## src/rtl/lsu_mem_ctrl_if.sv

```systemverilog
// ---------------------------------------------------------------------------
// lsu_mem_ctrl_if.sv
// Purpose : Bundles for the load/store controller.
//   lsu_req_if  - MEM-stage request/response channel (pipeline is master).
//   lsu_dmem_if - data-memory req/ack bus (controller is master).
// Ports   : none. All signals are carried through the master/slave modports.
// ---------------------------------------------------------------------------

interface lsu_req_if;
    logic        req_valid;
    logic        req_ready;
    logic        req_we;
    logic [31:0] req_addr;
    logic [31:0] req_wdata;
    logic [3:0]  wsel;
    logic        W;
    logic        HW;
    logic        unsign;
    logic        stall;
    logic        resp_valid;
    logic [31:0] resp_rdata;
    logic        resp_err;

    modport master (
        output req_valid, req_we, req_addr, req_wdata, wsel, W, HW, unsign,
        input  req_ready, stall, resp_valid, resp_rdata, resp_err
    );

    modport slave (
        input  req_valid, req_we, req_addr, req_wdata, wsel, W, HW, unsign,
        output req_ready, stall, resp_valid, resp_rdata, resp_err
    );
endinterface

interface lsu_dmem_if;
    logic        dmem_req;
    logic        dmem_we;
    logic [31:0] dmem_addr;
    logic [3:0]  dmem_be;
    logic [31:0] dmem_wdata;
    logic        dmem_ack;
    logic [31:0] dmem_rdata;

    modport master (
        output dmem_req, dmem_we, dmem_addr, dmem_be, dmem_wdata,
        input  dmem_ack, dmem_rdata
    );

    modport slave (
        input  dmem_req, dmem_we, dmem_addr, dmem_be, dmem_wdata,
        output dmem_ack, dmem_rdata
    );
endinterface

```

## src/rtl/lsu_mem_ctrl.sv

```systemverilog
// ---------------------------------------------------------------------------
// lsu_mem_ctrl.sv
// Purpose : MEM-stage load/store controller. Runs one data-memory bus
//           transaction per request, stalls the pipeline meanwhile, extends
//           load data and lane-shifts store data.
// Ports   :
//   clk   - clock, rising edge
//   reset - synchronous, active-high
//   req   - lsu_req_if.slave  : request (addr/data/wsel/W/HW/unsign),
//                               req_ready, stall, resp_valid/rdata/err
//   dmem  - lsu_dmem_if.master: dmem_req/we/addr/be/wdata, dmem_ack/rdata
// Parameter : TIMEOUT_CYCLES (1..255) bus cycles to wait for dmem_ack.
// Option    : define LSU_MISALIGN_TRAP_EN to fail misaligned accesses
//             without a bus transaction.
// ---------------------------------------------------------------------------

module lsu_mem_ctrl #(
    parameter int unsigned TIMEOUT_CYCLES = 255
) (
    input  logic       clk,
    input  logic       reset,
    lsu_req_if.slave   req,
    lsu_dmem_if.master dmem
);

    localparam int unsigned CNT_W = 8;

    typedef enum logic [1:0] {IDLE, BUS, DONE} state_t;

    state_t state_q, state_d;

    logic [CNT_W-1:0] cnt_q;
    logic [1:0]       lat_lo_q;
    logic             lat_w_q;
    logic             lat_hw_q;
    logic             lat_unsign_q;
    logic             err_q;
    logic [31:0]      rdata_q;
    logic             dmem_we_q;
    logic [31:0]      dmem_addr_q;
    logic [3:0]       dmem_be_q;
    logic [31:0]      dmem_wdata_q;

    logic        ready_c;
    logic        stall_c;
    logic        resp_valid_c;
    logic        dmem_req_c;
    logic        accept_c;
    logic        trap_c;
    logic        ack_c;
    logic        timeout_c;
    logic [31:0] store_data_c;
    logic [31:0] load_data_c;
    logic [7:0]  load_byte_c;
    logic [15:0] load_half_c;

    // State register
    always_ff @(posedge clk) begin
        if (reset) begin
            state_q <= IDLE;
        end else begin
            state_q <= state_d;
        end
    end

    // Next state and state-decoded outputs
    always_comb begin
        state_d      = state_q;
        ready_c      = 1'b0;
        stall_c      = 1'b0;
        resp_valid_c = 1'b0;
        dmem_req_c   = 1'b0;
        accept_c     = 1'b0;
        trap_c       = 1'b0;
        ack_c        = 1'b0;
        timeout_c    = 1'b0;
        case (state_q)
            IDLE: begin
                ready_c = 1'b1;
                stall_c = req.req_valid;
                if (req.req_valid) begin
                    accept_c = 1'b1;
                    state_d  = BUS;
`ifdef LSU_MISALIGN_TRAP_EN
                    if ((req.W && (req.req_addr[1:0] != 2'b00)) ||
                        (req.HW && req.req_addr[0])) begin
                        trap_c  = 1'b1;
                        state_d = DONE;
                    end
`endif
                end
            end
            BUS: begin
                stall_c    = 1'b1;
                dmem_req_c = 1'b1;
                // Ack takes priority over a coincident timeout
                if (dmem.dmem_ack) begin
                    ack_c   = 1'b1;
                    state_d = DONE;
                end else if (cnt_q == CNT_W'(TIMEOUT_CYCLES - 1)) begin
                    timeout_c = 1'b1;
                    state_d   = DONE;
                end
            end
            DONE: begin
                resp_valid_c = 1'b1;
                state_d      = IDLE;
            end
            default: state_d = IDLE;
        endcase
    end

    // Store lane shift from the live request
    always_comb begin
        store_data_c = req.req_wdata;
        if (!req.W) begin
            if (req.HW) begin
                store_data_c = req.req_wdata << {req.req_addr[1], 4'b0000};
            end else begin
                store_data_c = req.req_wdata << {req.req_addr[1:0], 3'b000};
            end
        end
    end

    // Load lane select and extension from the latched flags
    always_comb begin
        load_byte_c = dmem.dmem_rdata[{lat_lo_q, 3'b000} +: 8];
        load_half_c = dmem.dmem_rdata[{lat_lo_q[1], 4'b0000} +: 16];
        load_data_c = dmem.dmem_rdata;
        if (!lat_w_q) begin
            if (lat_hw_q) begin
                load_data_c = {{16{~lat_unsign_q & load_half_c[15]}}, load_half_c};
            end else begin
                load_data_c = {{24{~lat_unsign_q & load_byte_c[7]}}, load_byte_c};
            end
        end
    end

    // Request latch, timeout counter and response capture
    always_ff @(posedge clk) begin
        if (reset) begin
            cnt_q        <= '0;
            lat_lo_q     <= '0;
            lat_w_q      <= 1'b0;
            lat_hw_q     <= 1'b0;
            lat_unsign_q <= 1'b0;
            err_q        <= 1'b0;
            rdata_q      <= '0;
            dmem_we_q    <= 1'b0;
            dmem_addr_q  <= '0;
            dmem_be_q    <= '0;
            dmem_wdata_q <= '0;
        end else begin
            if (accept_c) begin
                cnt_q        <= '0;
                lat_lo_q     <= req.req_addr[1:0];
                lat_w_q      <= req.W;
                lat_hw_q     <= req.HW;
                lat_unsign_q <= req.unsign;
                err_q        <= trap_c;
                rdata_q      <= '0;
                dmem_we_q    <= req.req_we;
                dmem_addr_q  <= {req.req_addr[31:2], 2'b00};
                dmem_be_q    <= req.req_we ? req.wsel : 4'b1111;
                dmem_wdata_q <= store_data_c;
            end
            if (state_q == BUS && !dmem.dmem_ack) begin
                cnt_q <= cnt_q + CNT_W'(1);
            end
            if (ack_c) begin
                rdata_q <= dmem_we_q ? 32'h0 : load_data_c;
            end
            if (timeout_c) begin
                err_q <= 1'b1;
            end
        end
    end

    assign req.req_ready   = ready_c;
    assign req.stall       = stall_c;
    assign req.resp_valid  = resp_valid_c;
    assign req.resp_rdata  = rdata_q;
    assign req.resp_err    = err_q;
    assign dmem.dmem_req   = dmem_req_c;
    assign dmem.dmem_we    = dmem_we_q;
    assign dmem.dmem_addr  = dmem_addr_q;
    assign dmem.dmem_be    = dmem_be_q;
    assign dmem.dmem_wdata = dmem_wdata_q;

endmodule

```

## src/flat_wrapper.sv

```systemverilog
// flat-port wrapper written by rule: the top's interface ports become plain ports
module lsu_mem_ctrl_flat 
#(
    parameter int unsigned TIMEOUT_CYCLES = 255
)
  (clk, reset, req_req_valid, req_req_we, req_req_addr, req_req_wdata, req_wsel, req_W, req_HW, req_unsign, req_req_ready, req_stall, req_resp_valid, req_resp_rdata, req_resp_err, dmem_dmem_req, dmem_dmem_we, dmem_dmem_addr, dmem_dmem_be, dmem_dmem_wdata, dmem_dmem_ack, dmem_dmem_rdata);
  lsu_req_if req_i ();
  lsu_dmem_if dmem_i ();
  input  logic clk;
  input  logic reset;
  input wire logic [$bits(req_i.req_valid)-1:0] req_req_valid;
  input wire logic [$bits(req_i.req_we)-1:0] req_req_we;
  input wire logic [$bits(req_i.req_addr)-1:0] req_req_addr;
  input wire logic [$bits(req_i.req_wdata)-1:0] req_req_wdata;
  input wire logic [$bits(req_i.wsel)-1:0] req_wsel;
  input wire logic [$bits(req_i.W)-1:0] req_W;
  input wire logic [$bits(req_i.HW)-1:0] req_HW;
  input wire logic [$bits(req_i.unsign)-1:0] req_unsign;
  output wire logic [$bits(req_i.req_ready)-1:0] req_req_ready;
  output wire logic [$bits(req_i.stall)-1:0] req_stall;
  output wire logic [$bits(req_i.resp_valid)-1:0] req_resp_valid;
  output wire logic [$bits(req_i.resp_rdata)-1:0] req_resp_rdata;
  output wire logic [$bits(req_i.resp_err)-1:0] req_resp_err;
  output wire logic [$bits(dmem_i.dmem_req)-1:0] dmem_dmem_req;
  output wire logic [$bits(dmem_i.dmem_we)-1:0] dmem_dmem_we;
  output wire logic [$bits(dmem_i.dmem_addr)-1:0] dmem_dmem_addr;
  output wire logic [$bits(dmem_i.dmem_be)-1:0] dmem_dmem_be;
  output wire logic [$bits(dmem_i.dmem_wdata)-1:0] dmem_dmem_wdata;
  input wire logic [$bits(dmem_i.dmem_ack)-1:0] dmem_dmem_ack;
  input wire logic [$bits(dmem_i.dmem_rdata)-1:0] dmem_dmem_rdata;
  assign req_i.req_valid = req_req_valid;
  assign req_i.req_we = req_req_we;
  assign req_i.req_addr = req_req_addr;
  assign req_i.req_wdata = req_req_wdata;
  assign req_i.wsel = req_wsel;
  assign req_i.W = req_W;
  assign req_i.HW = req_HW;
  assign req_i.unsign = req_unsign;
  assign req_req_ready = req_i.req_ready;
  assign req_stall = req_i.stall;
  assign req_resp_valid = req_i.resp_valid;
  assign req_resp_rdata = req_i.resp_rdata;
  assign req_resp_err = req_i.resp_err;
  assign dmem_dmem_req = dmem_i.dmem_req;
  assign dmem_dmem_we = dmem_i.dmem_we;
  assign dmem_dmem_addr = dmem_i.dmem_addr;
  assign dmem_dmem_be = dmem_i.dmem_be;
  assign dmem_dmem_wdata = dmem_i.dmem_wdata;
  assign dmem_i.dmem_ack = dmem_dmem_ack;
  assign dmem_i.dmem_rdata = dmem_dmem_rdata;
  lsu_mem_ctrl #(.TIMEOUT_CYCLES(TIMEOUT_CYCLES)) u_core (.clk(clk), .reset(reset), .req(req_i), .dmem(dmem_i));
endmodule
```

## config.mk

```make
export PLATFORM = ihp-sg13g2
export DESIGN_NAME = lsu_mem_ctrl_flat
export DESIGN_NICKNAME = d
export VERILOG_FILES = /design/src/rtl/lsu_mem_ctrl_if.sv /design/src/rtl/lsu_mem_ctrl.sv /design/src/flat_wrapper.sv
export SDC_FILE = /design/constraint.sdc
export NUM_CORES = 1
export LEC_CHECK = 0
export BUFFER_PORTS_ARGS = -buffer_cell sg13g2_buf_2
export CORE_AREA = 18 18 172 175
export DETAILED_ROUTE_END_ITERATION = 16
export DIE_AREA = 0 0 190 193
export PLACE_DENSITY = 0.77
export SYNTH_ARGS = -nofsm -noshare
export SYNTH_HDL_FRONTEND = slang
export SYNTH_SLANG_ARGS = --single-unit
```

## constraint.sdc

```tcl
create_clock -name clk -period 2.9 [get_ports clk]
set_input_delay 0.29 -clock clk [delete_from_list [all_inputs] [get_ports clk]]
set_output_delay 0.29 -clock clk [all_outputs]
set_load 0.05 [all_outputs]
```

# Word level (Yosys, flattened, before mapping)
# Cells that the tools add are included.
# classes
add_sub_neg	1
mul	0
div_mod_pow	0
order_cmp	0
eq_ne	5
shift	4
mux	27
bitwise_logic	3
n_reduce_logical	7
# ops
cell	count
32-bit two-way mux	7
32-bit by 5-bit << shifter with 32-bit output	2
32-bit by 6-bit variable part select with 16-bit output	1
32-bit by 6-bit variable part select with 8-bit output	1
8-bit two-way mux	2
1-bit two-way mux	12
8-bit by 1-bit adder with 8-bit output (second input constant)	1
8-bit equality test (second input constant)	1
2-bit two-way mux	3
2-bit nonzero test	3
4-bit two-way mux	1
2-bit one-hot mux with 2 select lines	1
3-bit by 2-bit != test with 1-bit output (second input constant)	1
1-bit AND	2
2-bit by 1-bit equality test with 1-bit output (second input constant)	1
2-bit equality test (second input constant)	1
2-bit zero test	1
2-bit != test (second input constant)	1
1-bit one-hot mux with 2 select lines	1
2-bit AND reduction	1
1-bit logical AND	1
1-bit zero test	1
1-bit NOT	1
# word_totals
regBits	115
latchBits	0
mem_bits_rw	0
mem_bits_ro	0
inputBits	108
output_inout_bits	106
word_cells	59
mem_count	0

# Logic depth before layout (Yosys ltp)
# Gate-level depths: netlist (run 1).
# depth
ltp_word	6
depth_mapped	7
depth_no_buf	5

# Least setup slack after synthesis (run 1)
# No wires, ideal clock.
# synth_timing
path_kind	input to output
startpoint	input port req_req_valid
endpoint	output port req_stall
t_arrival_ps	867
required_time_ps	2610
slack_ps	1743
cell_stages	4
path_buffers	2
path_cell_list	nand2_1 > buf_2 > buf_1 > nand2_1
# synth_between
elab_chain_cells	1
# synth_rtl
item	line	text
start, declared	flat_wrapper.sv:11	input wire logic [$bits(req_i.req_valid)-1:0] req_req_valid;
1-bit one-hot mux with 2 select lines	lsu_mem_ctrl.sv:77	case (state_q)
end, declared	flat_wrapper.sv:20	output wire logic [$bits(req_i.stall)-1:0] req_stall;
# No other way between the ends.

# Worst setup path after layout (run 1)
# layout_timing
startpoint	register u_core.state_q[0]
endpoint	output port req_stall
# layout_between
elab_chain_cells	2
word_cells_on_any_way	3
classes_between	1 x eq/ne; 1 x mux; 1 x reduce/logical
# layout_rtl
item	line	text
start, declared	lsu_mem_ctrl.sv:30	state_t state_q, state_d;
start signal, assigned	lsu_mem_ctrl.sv:62	state_q <= state_d;
2-bit by 1-bit equality test with 1-bit output or 2-bit zero test (tied branches)	lsu_mem_ctrl.sv:77	
1-bit one-hot mux with 2 select lines *	lsu_mem_ctrl.sv:77	
# Mark *: on every way between the ends. The rest lies on a longest branch, timed or not.

==> impl_metrics.csv, run 1 <==
group,metric,value,unit
sta,period_share,58.7,%
floorplanning,die_width,190,um
cells_and_area,final_nets,1239,
sta,maxSlewViolCount,0,
detailed_routing,drt-total-wl,28800,um
synthesis,yosysTopAreaCellShare,48.4,%
detailed_routing,vias,6388,
placed_design,detailed_place.area,0.0143,mm^2
floorplanning,start_util,48.9,%
detailed_routing,routed_via_density,5.59,
placed_design,dp_slack,1.36,ns
global_route,antenna_found_initial,0,
run_status,status,"complete, but fails checks",
worst_setup_path,worstSetupStartpointType,"register",
clock_tree,clk_path_buf_depth,3,
detailed_routing,drc,0,
clock_tree,ctsResizeCount,0,
global_route,grt_overflow,0,
synthesis,syn-cell-area,0.0117,mm^2
detailed_routing,drt_iter0_drc,451,
global_route,grt_max_degree,17,
sta,max_slew_margin,82.7,%
sta,setup_ws,1.20,ns
clock_tree,clk_pin_slew,0.02,ns
synthesis,ys.flop_type,"dfrbpq_1",
cells_and_area,final_layout_size_suffix_gt1_share,23.4,%
floorplanning,ios,214,
power,p_seq_share,44.5,%
cells_and_area,diodes,0,
sta,drv_fanout,1,
detailed_routing,ant_nets,0,
floorplanning,dieArea,0.0367,mm^2
sta,tightestPinTransition,0.433,ns
detailed_routing,drtPass1Iterations,5,
worst_setup_path,crit_fanout,8,
worst_setup_path,crit_path_end_kind,"output pin",
power,p_comb_share,11.2,%
clock_tree,cts_hold_buffers,0,
power,p_sw_share,20.6,%
sta,timing.fmax,587,MHz
synthesis,synth_area_leaders,"dfrbpq_1, nand2_1, a21oi_1",
global_route,grt_pass1_wl,44000,um
sta,timing.hold.ws,0.0974,ns
global_route,grt_usage,10.5,%
worst_setup_path,crit_type,"register to output pin",
power,p_int,0.00409,W
global_route,grt_pass1_vias,6516,
sta,setup_viol,0,
power,ir_worst_vdd,8810,uV
synthesis,yosys_warnings,1,
synthesis,syn_inst,742,
sta,skew,0.00436,ns
floorplanning,coreArea,0.0238,mm^2
clock_tree,clock_sinks,115,
worst_setup_path,worstPathRequired,2.61,ns
cells_and_area,finish.instance_area,0.0158,mm^2
synthesis,ys_ff_latch,115,
floorplanning,tapCellCount,0,
placed_design,hpwl,23300,um
power,power_density,325,mW/mm^2
placed_design,portBuffers,211,
synthesis,avgSynthCellArea,15.7,um^2
worst_setup_path,cp.arrival,1.41,ns
power,clock_power_share,44.3,%
sta,final.min_clock_period,1.70,ns
clock_tree,cts_buffers,49,
run_status,violations,"fanout limit",
sta,rsz0062_at_grt,"no",
clock_tree,clock_tree.root_cell,"buf_8",
clock_tree,post-cts-setup-buffer-count,0,
sta,setup_tns,0,ns
cells_and_area,areaGrowthSynthToFinish,36.0,%
sta,hold_viol,0,
placed_design,gp_congestion,0.568,
floorplanning,row_count,41,
clock_tree,tritoncts,"done",
flow_run,max_cap_violations,0,
floorplanning,dieHeight,193,um
worst_hold_path,hp-class,"input pin to register",
clock_tree,clk_latency,0.37,ns
detailed_routing,route.detailed.wl_per_inst,25.2,um
power,p_sw,0.00106,W
synthesis,yosysSeqAreaShare,48.4,%
worst_setup_path,reg2reg_slack,1.39,ns
synthesis,synth_top_area_cell,"dfrbpq_1",
synthesis,synth_cell_types,36,
power,leakagePower,594,nW
clock_tree,cts-htree-levels,5,
power groups by stage:
stage	sequential, W	clock (W)	combinational, W
after floorplan	0.00243	0	0.000270
after global placement	0.00230	0	0.000565
after detailed placement	0.00231	0	0.000570
after CTS	0.00229	0.00230	0.000573
after global routing	0.00230	0.00240	0.000626
final	0.00229	0.00228	0.000576
cells in the mapped netlist (6+ instances only):
| master | count |
|---|---|
| nand2_1 | 134 |
| dfrbpq_1 | 115 |
| a21oi_1 | 81 |
| o21ai_1 | 52 |
| a22oi_1 | 34 |
| buf_1 | 31 |
| nor2_1 | 28 |
| mux2_1 | 27 |
| a221oi_1 | 25 |
| nand3_1 | 25 |
| nor2b_1 | 25 |
| buf_2 | 24 |
| nor3_1 | 22 |
| inv_1 | 21 |
| and2_1 | 18 |
| nand2b_1 | 14 |
| buf_4 | 11 |
| nor4_1 | 11 |
| or3_1 | 8 |
| or4_1 | 7 |
| buf_8 | 6 |
registers in the layout, indices dropped and copies added, names as in the netlist:
name,cells
u_core.dmem.dmem_addr,30
u_core.req.resp_err,1
u_core.dmem.dmem_be,4
u_core.dmem.dmem_we,1
u_core.lat_unsign_q,1
u_core.lat_lo_q,2
u_core.lat_hw_q,1
u_core.cnt_q,8
u_core.lat_w_q,1
u_core.req.resp_rdata,32
u_core.dmem.dmem_wdata,32
u_core.state_q,2
path summary, 6_finish.rpt:
path / depth (start not counted) / from / end
worst max-delay path: 5 / u_core.state_q[0] / req_stall
worst min-delay path: 3 / req_req_addr[9] / u_core.dmem.dmem_addr[9]
worst max register to register: 7 / u_core.state_q[0] / u_core.dmem.dmem_addr[27]
worst min register to register: 2 / u_core.dmem.dmem_addr[21] / u_core.dmem.dmem_addr[21]
worst max-delay path: stages, from the launching register on:
cell      delay, ns
dfrbpq_1       0.21
nor2_1         0.21
nand2_1        0.18
buf_1          0.18
nand2_1        0.10
buf_2          0.17
cell families after synthesis:
family,share of synthesized area [%]
and+or+nand+nor,22.1
AOI/OAI and AO/OA,17.2
buffers and inverters,7.43
DFF,48.4
other,0.125
muxes,4.38
xor gates and xnor gates,0.374
routing by layer:
layer / up-vias / global-route usage (%) / share of wire, % / routed length [um]
Metal1: 3358 / - / - / -
Metal4: 2 / 0.137 / 3.2 / 928
Metal3: 163 / 16.7 / 46 / 13200
Metal5: - / 0 / 0.017 / 5
Metal2: 2865 / 26.5 / 51 / 14700
cell usage in the layout, fill, tap and decap left out, types with 27 or more instances in the layout:
cell type  instances
a21oi_1           81
a22oi_1           34
buf_1             84
buf_2            211
buf_8             33
dfrbpq_1         115
inv_1             34
mux2_1            27
nand2_1          134
nor2_1            28
o21ai_1           52
tiehi            115
per-stage QoR:
step / power, W / utilization, % / instances
after CTS: 0.00517 / 66.5 / 1142
after global placement: 0.00287 / 59.9 / 1080
after detailed placement: 0.00288 / 59.9 / 1080
after floorplan: 0.00270 / - / 857
after global routing: 0.00532 / 66.5 / 1142
final: 0.00515 / 66.5 / 1142
final cells by class:
class                   instances  area (um^2)
clock inverters                13         70.8
fillers                      1230         7960
clock buffers                  49         1500
tie cells                     117          849
flip-flops and latches        115         5630
inverters                      22          122
multi-input cells             531         5140
repair buffers                295         2520
Note: power is estimated with default switching activity, not from simulation.
==> inputs of run 2 (changes only) <==
--- a/config.mk
+++ b/config.mk
@@ -6,10 +6,10 @@
 export NUM_CORES = 1
 export LEC_CHECK = 0
 export BUFFER_PORTS_ARGS = -buffer_cell sg13g2_buf_2
-export CORE_AREA = 18 18 172 175
+export CORE_AREA = 18 18 175 178
 export DETAILED_ROUTE_END_ITERATION = 16
-export DIE_AREA = 0 0 190 193
-export PLACE_DENSITY = 0.77
+export DIE_AREA = 0 0 193 196
+export PLACE_DENSITY = 0.78
 export SYNTH_ARGS = -nofsm -noshare
 export SYNTH_HDL_FRONTEND = slang
 export SYNTH_SLANG_ARGS = --single-unit
==> constraint.sdc (replaced) <==
create_clock -name clk -period 1.37 [get_ports clk]
set_input_delay 0.137 -clock clk [delete_from_list [all_inputs] [get_ports clk]]
set_output_delay 0.137 -clock clk [all_outputs]
set_load 0.05 [all_outputs]
==> run 2 against run 1 <==
The flow still finishes with violations (fanout limit). Setup slack got worse by 1.1 ns. First-iteration DRC count is 29% higher. Worst hold slack worse by 0.083 ns. Largest power group is now the clock network. Via count grew 9.9%. Sequential share of layout area is 2.1 points lower. Wire length is 15% higher. Register-to-register slack got worse by 1.3 ns. Final cell count increased by 5.3%.
==> impl_metrics.csv, run 2 (same netlist as run 1, synthesis figures left out) <==
group,metric,value,unit
detailed_routing,wirelength_metal2,16900,um
global_route,grt_usage,11.6,%
clock_tree,clock_tree.root_cell,"buf_8",
clock_tree,cts-htree-levels,5,
global_route,grtUsagemetal4,0.508,%
sta,period_share,92.1,%
detailed_routing,routed_via_density,5.83,
sta,skew,0.0104,ns
global_route,grt_pass1_wl,49800,um
power,p_total,0.0111,W
detailed_routing,drc,0,
sta,setup_viol,0,
sta,final.min_clock_period,1.26,ns
placed_design,hpwl,24200,um
worst_setup_path,worst-r2r-cell-count,7,
worst_hold_path,min_path_cells,3,
cells_and_area,final_layout_size_suffix_gt1_share,23.7,%
global_route,grt_pass1_vias,7101,
run_status,status,"complete, but fails checks",
cells_and_area,diodes,0,
worst_setup_path,crit_family,"buffers and inverters",
detailed_routing,drtPass1Iterations,5,
floorplanning,coreArea,0.0248,mm^2
worst_setup_path,critPathLaunch,"u_core.state_q[0]",
floorplanning,ios,214,
power,power_density,660,mW/mm^2
floorplanning,dieHeight,196,um
sta,maxSlewViolCount,0,
clock_tree,tritoncts,"done",
clock_tree,clk_pin_slew,0.02,ns
clock_tree,clock_sinks,115,
worst_hold_path,hp-class,"input pin to register",
cells_and_area,layout_common_cells,"buf_2, nand2_1, dfrbpq_1, tiehi, a21oi_1",
detailed_routing,vias,7019,
worst_setup_path,crit_path_end_kind,"output pin",
detailed_routing,routed-wl-metal4,1670,um
detailed_routing,ant_nets,0,
global_route,antenna_found_initial,0,
flow_run,max_cap_violations,0,
sta,rsz0062_at_grt,"no",
worst_setup_path,worstSetupStartpointType,"register",
global_route,top_usage_layer,"Metal2",
sta,timing.fmax,793,MHz
cells_and_area,final_nets,1300,
cells_and_area,final_util,67.7,%
global_route,metal2_usage,28.8,%
worst_setup_path,cp_cell_sequence,"nor2_2 -> nand2_1 -> buf_2 -> nand2_1 -> buf_2",
worst_hold_path,worstHoldStart,"req_W",
global_route,grt_max_degree,17,
power,ir_worst_vdd,15600,uV
worst_setup_path,worst-path-buf-inv,2,
floorplanning,start_util,46.9,%
detailed_routing,drt-total-wl,33100,um
worst_setup_path,worst_path_max_delay_cell,"dfrbpq_1",
sta,drv_fanout,1,
floorplanning,row_count,42,
placed_design,dp_cells,1089,
cells_and_area,areaGrowthSynthToFinish,44.3,%
worst_setup_path,crit_type,"register to output pin",
detailed_routing,drt_iter0_drc,582,
cells_and_area,instances_no_fill,1203,
worst_setup_path,r2r_start,"u_core.state_q[0]",
power,leakagePower,640,nW
worst_setup_path,crit_fanout,8,
cells_and_area,final_common_cell,"buf_2",
sta,setup_tns,0,ns
global_route,grtUsagemetal3,18.0,%
detailed_routing,route.detailed.wl_per_inst,27.5,um
clock_tree,clk_latency,0.37,ns
sta,hold_viol,0,
worst_setup_path,cp_slowest_stage_delay,0.20,ns
detailed_routing,dr_wl_metal3,14500,um
worst_setup_path,r2r-end,"u_core.dmem.dmem_addr[4]",
worst_setup_path,reg2reg_slack,0.12,ns
floorplanning,die_width,193,um
worst_setup_path,worstPathRequired,1.23,ns
sta,tightestPinTransition,0.355,ns
placed_design,portBuffers,211,
global_route,grt_overflow,0,
clock_tree,clk_path_buf_depth,3,
worst_hold_path,holdPathEnd,"u_core.lat_w_q",
run_status,violations,"fanout limit",
floorplanning,dieArea,0.0378,mm^2
placed_design,gp_congestion,0.594,
clock_tree,post-cts-setup-buffer-count,0,
floorplanning,tapCellCount,0,
sta,max_slew_margin,85.8,%
sta,timing.hold.ws,0.0141,ns
worst_setup_path,cp.arrival,1.12,ns
clock_tree,cts_buffers,49,
## run 2: worst max path at each step
stage | depth (start not counted) | to
after CTS | 5 | req_stall
after global routing | 7 | u_core.dmem.dmem_wdata[24]
after global placement | 6 | u_core.dmem.dmem_wdata[24]
after floorplan | 7 | u_core.req.resp_rdata[10]
final | 5 | req_stall
after detailed placement | 6 | u_core.dmem.dmem_wdata[24]
## run 2: metal layers
metal / vias to the layer above / part of all wire (%)
Metal3: 292 / 44
Metal4: 2 / 5.0
Metal1: 3482 / -
Metal2: 3243 / 51
Metal5: - / 0.0091
## run 2: metrics by stage
stage,setup slack (ns),cell area [um^2]
finish,0.108,16800
global route,0.0260,16800
CTS,0.0514,16800
detailed placement,0.173,14400
global placement,0.194,14400
floorplan,0.258,12500
## run 2: cell type report
type | instances | area [um^2]
timing repair buffer | 356 | 3490
clock inverter | 13 | 70.8
inverter | 22 | 122
fill | 1154 | 8030
tie | 117 | 849
clock buffer | 49 | 1500
sequential | 115 | 5630
multi-input combinational | 531 | 5140
## run 2: repair_timing
action                                  4_1_cts  5_1_grt
gates resized for setup                       2        2
endpoints found under the hold margin        51        1
endpoints found under the setup margin        2        2
hold buffers                                 51        1
## run 2: worst reg2reg max path: stages (launching register included)
cell and delay [ns]:
dfrbpq_1 0.21, nor2_2 0.08, nand2_1 0.06, buf_4 0.12, buf_1 0.14, buf_1 0.21, nand2_1 0.15, a21oi_1 0.14
## run 2: power by group
part           switching [W]  internal [W]
Clock                0.00139       0.00348
Sequential         0.0000773       0.00478
Combinational       0.000878      0.000496
Total                0.00234       0.00876
==> inputs of run 3 (changes only) <==
--- a/config.mk
+++ b/config.mk
@@ -9,7 +9,7 @@
 export CORE_AREA = 18 18 175 178
 export DETAILED_ROUTE_END_ITERATION = 16
 export DIE_AREA = 0 0 193 196
-export PLACE_DENSITY = 0.78
+export PLACE_DENSITY = 0.75
 export SYNTH_ARGS = -nofsm -noshare
 export SYNTH_HDL_FRONTEND = slang
 export SYNTH_SLANG_ARGS = --single-unit
==> run 3 against run 2 <==
Largest cell class unchanged. Clock skew decreased by 0.0032 ns. Combinational power about the same. Largest power group unchanged. The flow still finishes with violations (fanout limit). Sequential power about the same. Utilization decreased by 0.15 points.
==> impl_metrics.csv, run 3 (same netlist as run 1, synthesis figures left out) <==
group,metric,value,unit
worst_setup_path,cp_cell_sequence,"dlygate4sd3_1 -> buf_2 -> nor2b_1 -> buf_1 -> mux2_1 -> o21ai_1 -> a221oi_1",
sta,setup_tns,0,ns
run_status,violations,"fanout limit",
sta,drv_fanout,1,
clock_tree,cts_buffers,49,
global_route,grt_overflow,0,
worst_setup_path,crit_fanout,7,
cells_and_area,final_util,67.5,%
detailed_routing,drc,0,
worst_setup_path,worst-path-buf-inv,3,
global_route,grt_pass1_wl,48600,um
floorplanning,dieArea,0.0378,mm^2
placed_design,detailed_place.area,0.0144,mm^2
placed_design,hpwl,24300,um
sta,tightestPinTransition,0.391,ns
worst_setup_path,crit_family,"buffers and inverters",
detailed_routing,vias,7048,
flow_run,max_cap_violations,0,
global_route,grt_max_degree,17,
power,ir_worst_vdd,14100,uV
cells_and_area,layout_common_cells,"buf_2, nand2_1, dfrbpq_1, tiehi, a21oi_1",
placed_design,dp_slack,0.146,ns
worst_hold_path,hp-class,"input pin to register",
clock_tree,clock_sinks,115,
sta,timing.hold.ws,0.0264,ns
floorplanning,start_util,46.9,%
cells_and_area,diodes,0,
sta,final.min_clock_period,1.27,ns
placed_design,gp_congestion,0.581,
sta,period_share,92.4,%
worst_setup_path,worstSetupStartpointType,"input pin",
floorplanning,row_count,42,
clock_tree,clk_latency,0.37,ns
clock_tree,clock_tree.root_cell,"buf_8",
floorplanning,ios,214,
cells_and_area,multi_input_area,0.00515,mm^2
detailed_routing,ant_nets,0,
cells_and_area,areaGrowthSynthToFinish,44.0,%
floorplanning,die_width,193,um
worst_setup_path,crit_type,"input pin to register",
global_route,antenna_found_initial,0,
sta,setup_viol,0,
worst_setup_path,crit_path_end_kind,"register",
clock_tree,tritoncts,"done",
detailed_routing,drt_iter0_drc,497,
detailed_routing,routed_via_density,5.87,
clock_tree,clk_path_buf_depth,3,
cells_and_area,final_common_cell,"buf_2",
detailed_routing,route.detailed.wl_per_inst,27.2,um
global_route,grt_usage,11.3,%
power,leakagePower,628,nW
sta,skew,0.00720,ns
power,power_density,661,mW/mm^2
run_status,status,"complete, but fails checks",
worst_setup_path,r2r_start,"u_core.lat_hw_q",
floorplanning,coreArea,0.0248,mm^2
sta,rsz0062_at_grt,"no",
clock_tree,post-cts-setup-buffer-count,0,
worst_setup_path,worst_path_max_delay_cell,"dlygate4sd3_1",
placed_design,portBuffers,211,
detailed_routing,drt-total-wl,32600,um
sta,timing.fmax,790,MHz
worst_setup_path,critPathLaunch,"req_req_addr[0]",
sta,max_slew_margin,84.4,%
clock_tree,cts-htree-levels,5,
floorplanning,tapCellCount,0,
sta,hold_viol,0,
sta,setup_ws,0.104,ns
floorplanning,dieHeight,196,um
clock_tree,clk_pin_slew,0.02,ns
cells_and_area,finish.instance_area,0.0168,mm^2
worst_setup_path,worstPathRequired,1.59,ns
worst_setup_path,cp.arrival,1.49,ns
cells_and_area,nFillCells,1231,
global_route,grt_pass1_vias,6885,
worst_setup_path,cp_slowest_stage_delay,0.36,ns
detailed_routing,drtPass1Iterations,5,
worst_hold_path,worstHoldStart,"req_req_wdata[21]",
cells_and_area,final_layout_size_suffix_gt1_share,23.6,%
cells_and_area,regArea,0.00563,mm^2
cells_and_area,final_nets,1297,
sta,maxSlewViolCount,0,
## run 3: cell count changes in the layout (fill, tap and decap cells not counted), sizes merged
cell         delta
dlygate4sd3     -2
buf             -1
## run 3: stage by stage
step	cells	power, W
after floorplan	857	0.00570
after global placement	1088	0.00610
after detailed placement	1088	0.00612
after CTS	1200	0.0111
after global routing	1200	0.0114
final	1200	0.0111
## run 3: area by class of cell
class	instances	share of cell area, %
sequential	115	33.6
multi-input combinational	531	30.7
timing repair buffer	353	20.6
clock buffer	49	8.97
tie	117	5.06
inverter	22	0.725
clock inverter	13	0.422
## run 3: timing repair
item	4_1_cts	5_1_grt
hold endpoints to repair	50	0
gates resized for setup	3	3
hold buffers	50	0
setup endpoints to repair	2	2
## run 3: report_power, final
group | switching, W | internal, W
clock | 0.00139 | 0.00348
combinational | 0.000866 | 0.000491
sequential | 0.0000794 | 0.00478
total | 0.00234 | 0.00875
## run 3: routing by layer
layer | up-vias | global-route usage [%] | wire length (um)
Metal2 | 3262 | 28.2 | 16300
Metal4 | 6 | 0.519 | 2060
Metal3 | 307 | 17.6 | 14200
Metal5 | - | 0 | 42
Metal1 | 3473 | - | -
## run 3: worst paths after layout
path                            cells after the start                          to  slack, ns
worst min-delay path                                3  u_core.dmem.dmem_wdata[21]       0.03
worst min register to register                      2   u_core.dmem.dmem_addr[30]       0.29
worst max-delay path                                7  u_core.dmem.dmem_wdata[25]       0.10
worst max register to register                      5    u_core.req.resp_rdata[4]       0.15
## run 3: tightest hold or removal path, delay by kind of cell
family / cells / cell delay [ns]
buf+inv: 1 / 0.07
compound gates: 2 / 0.15
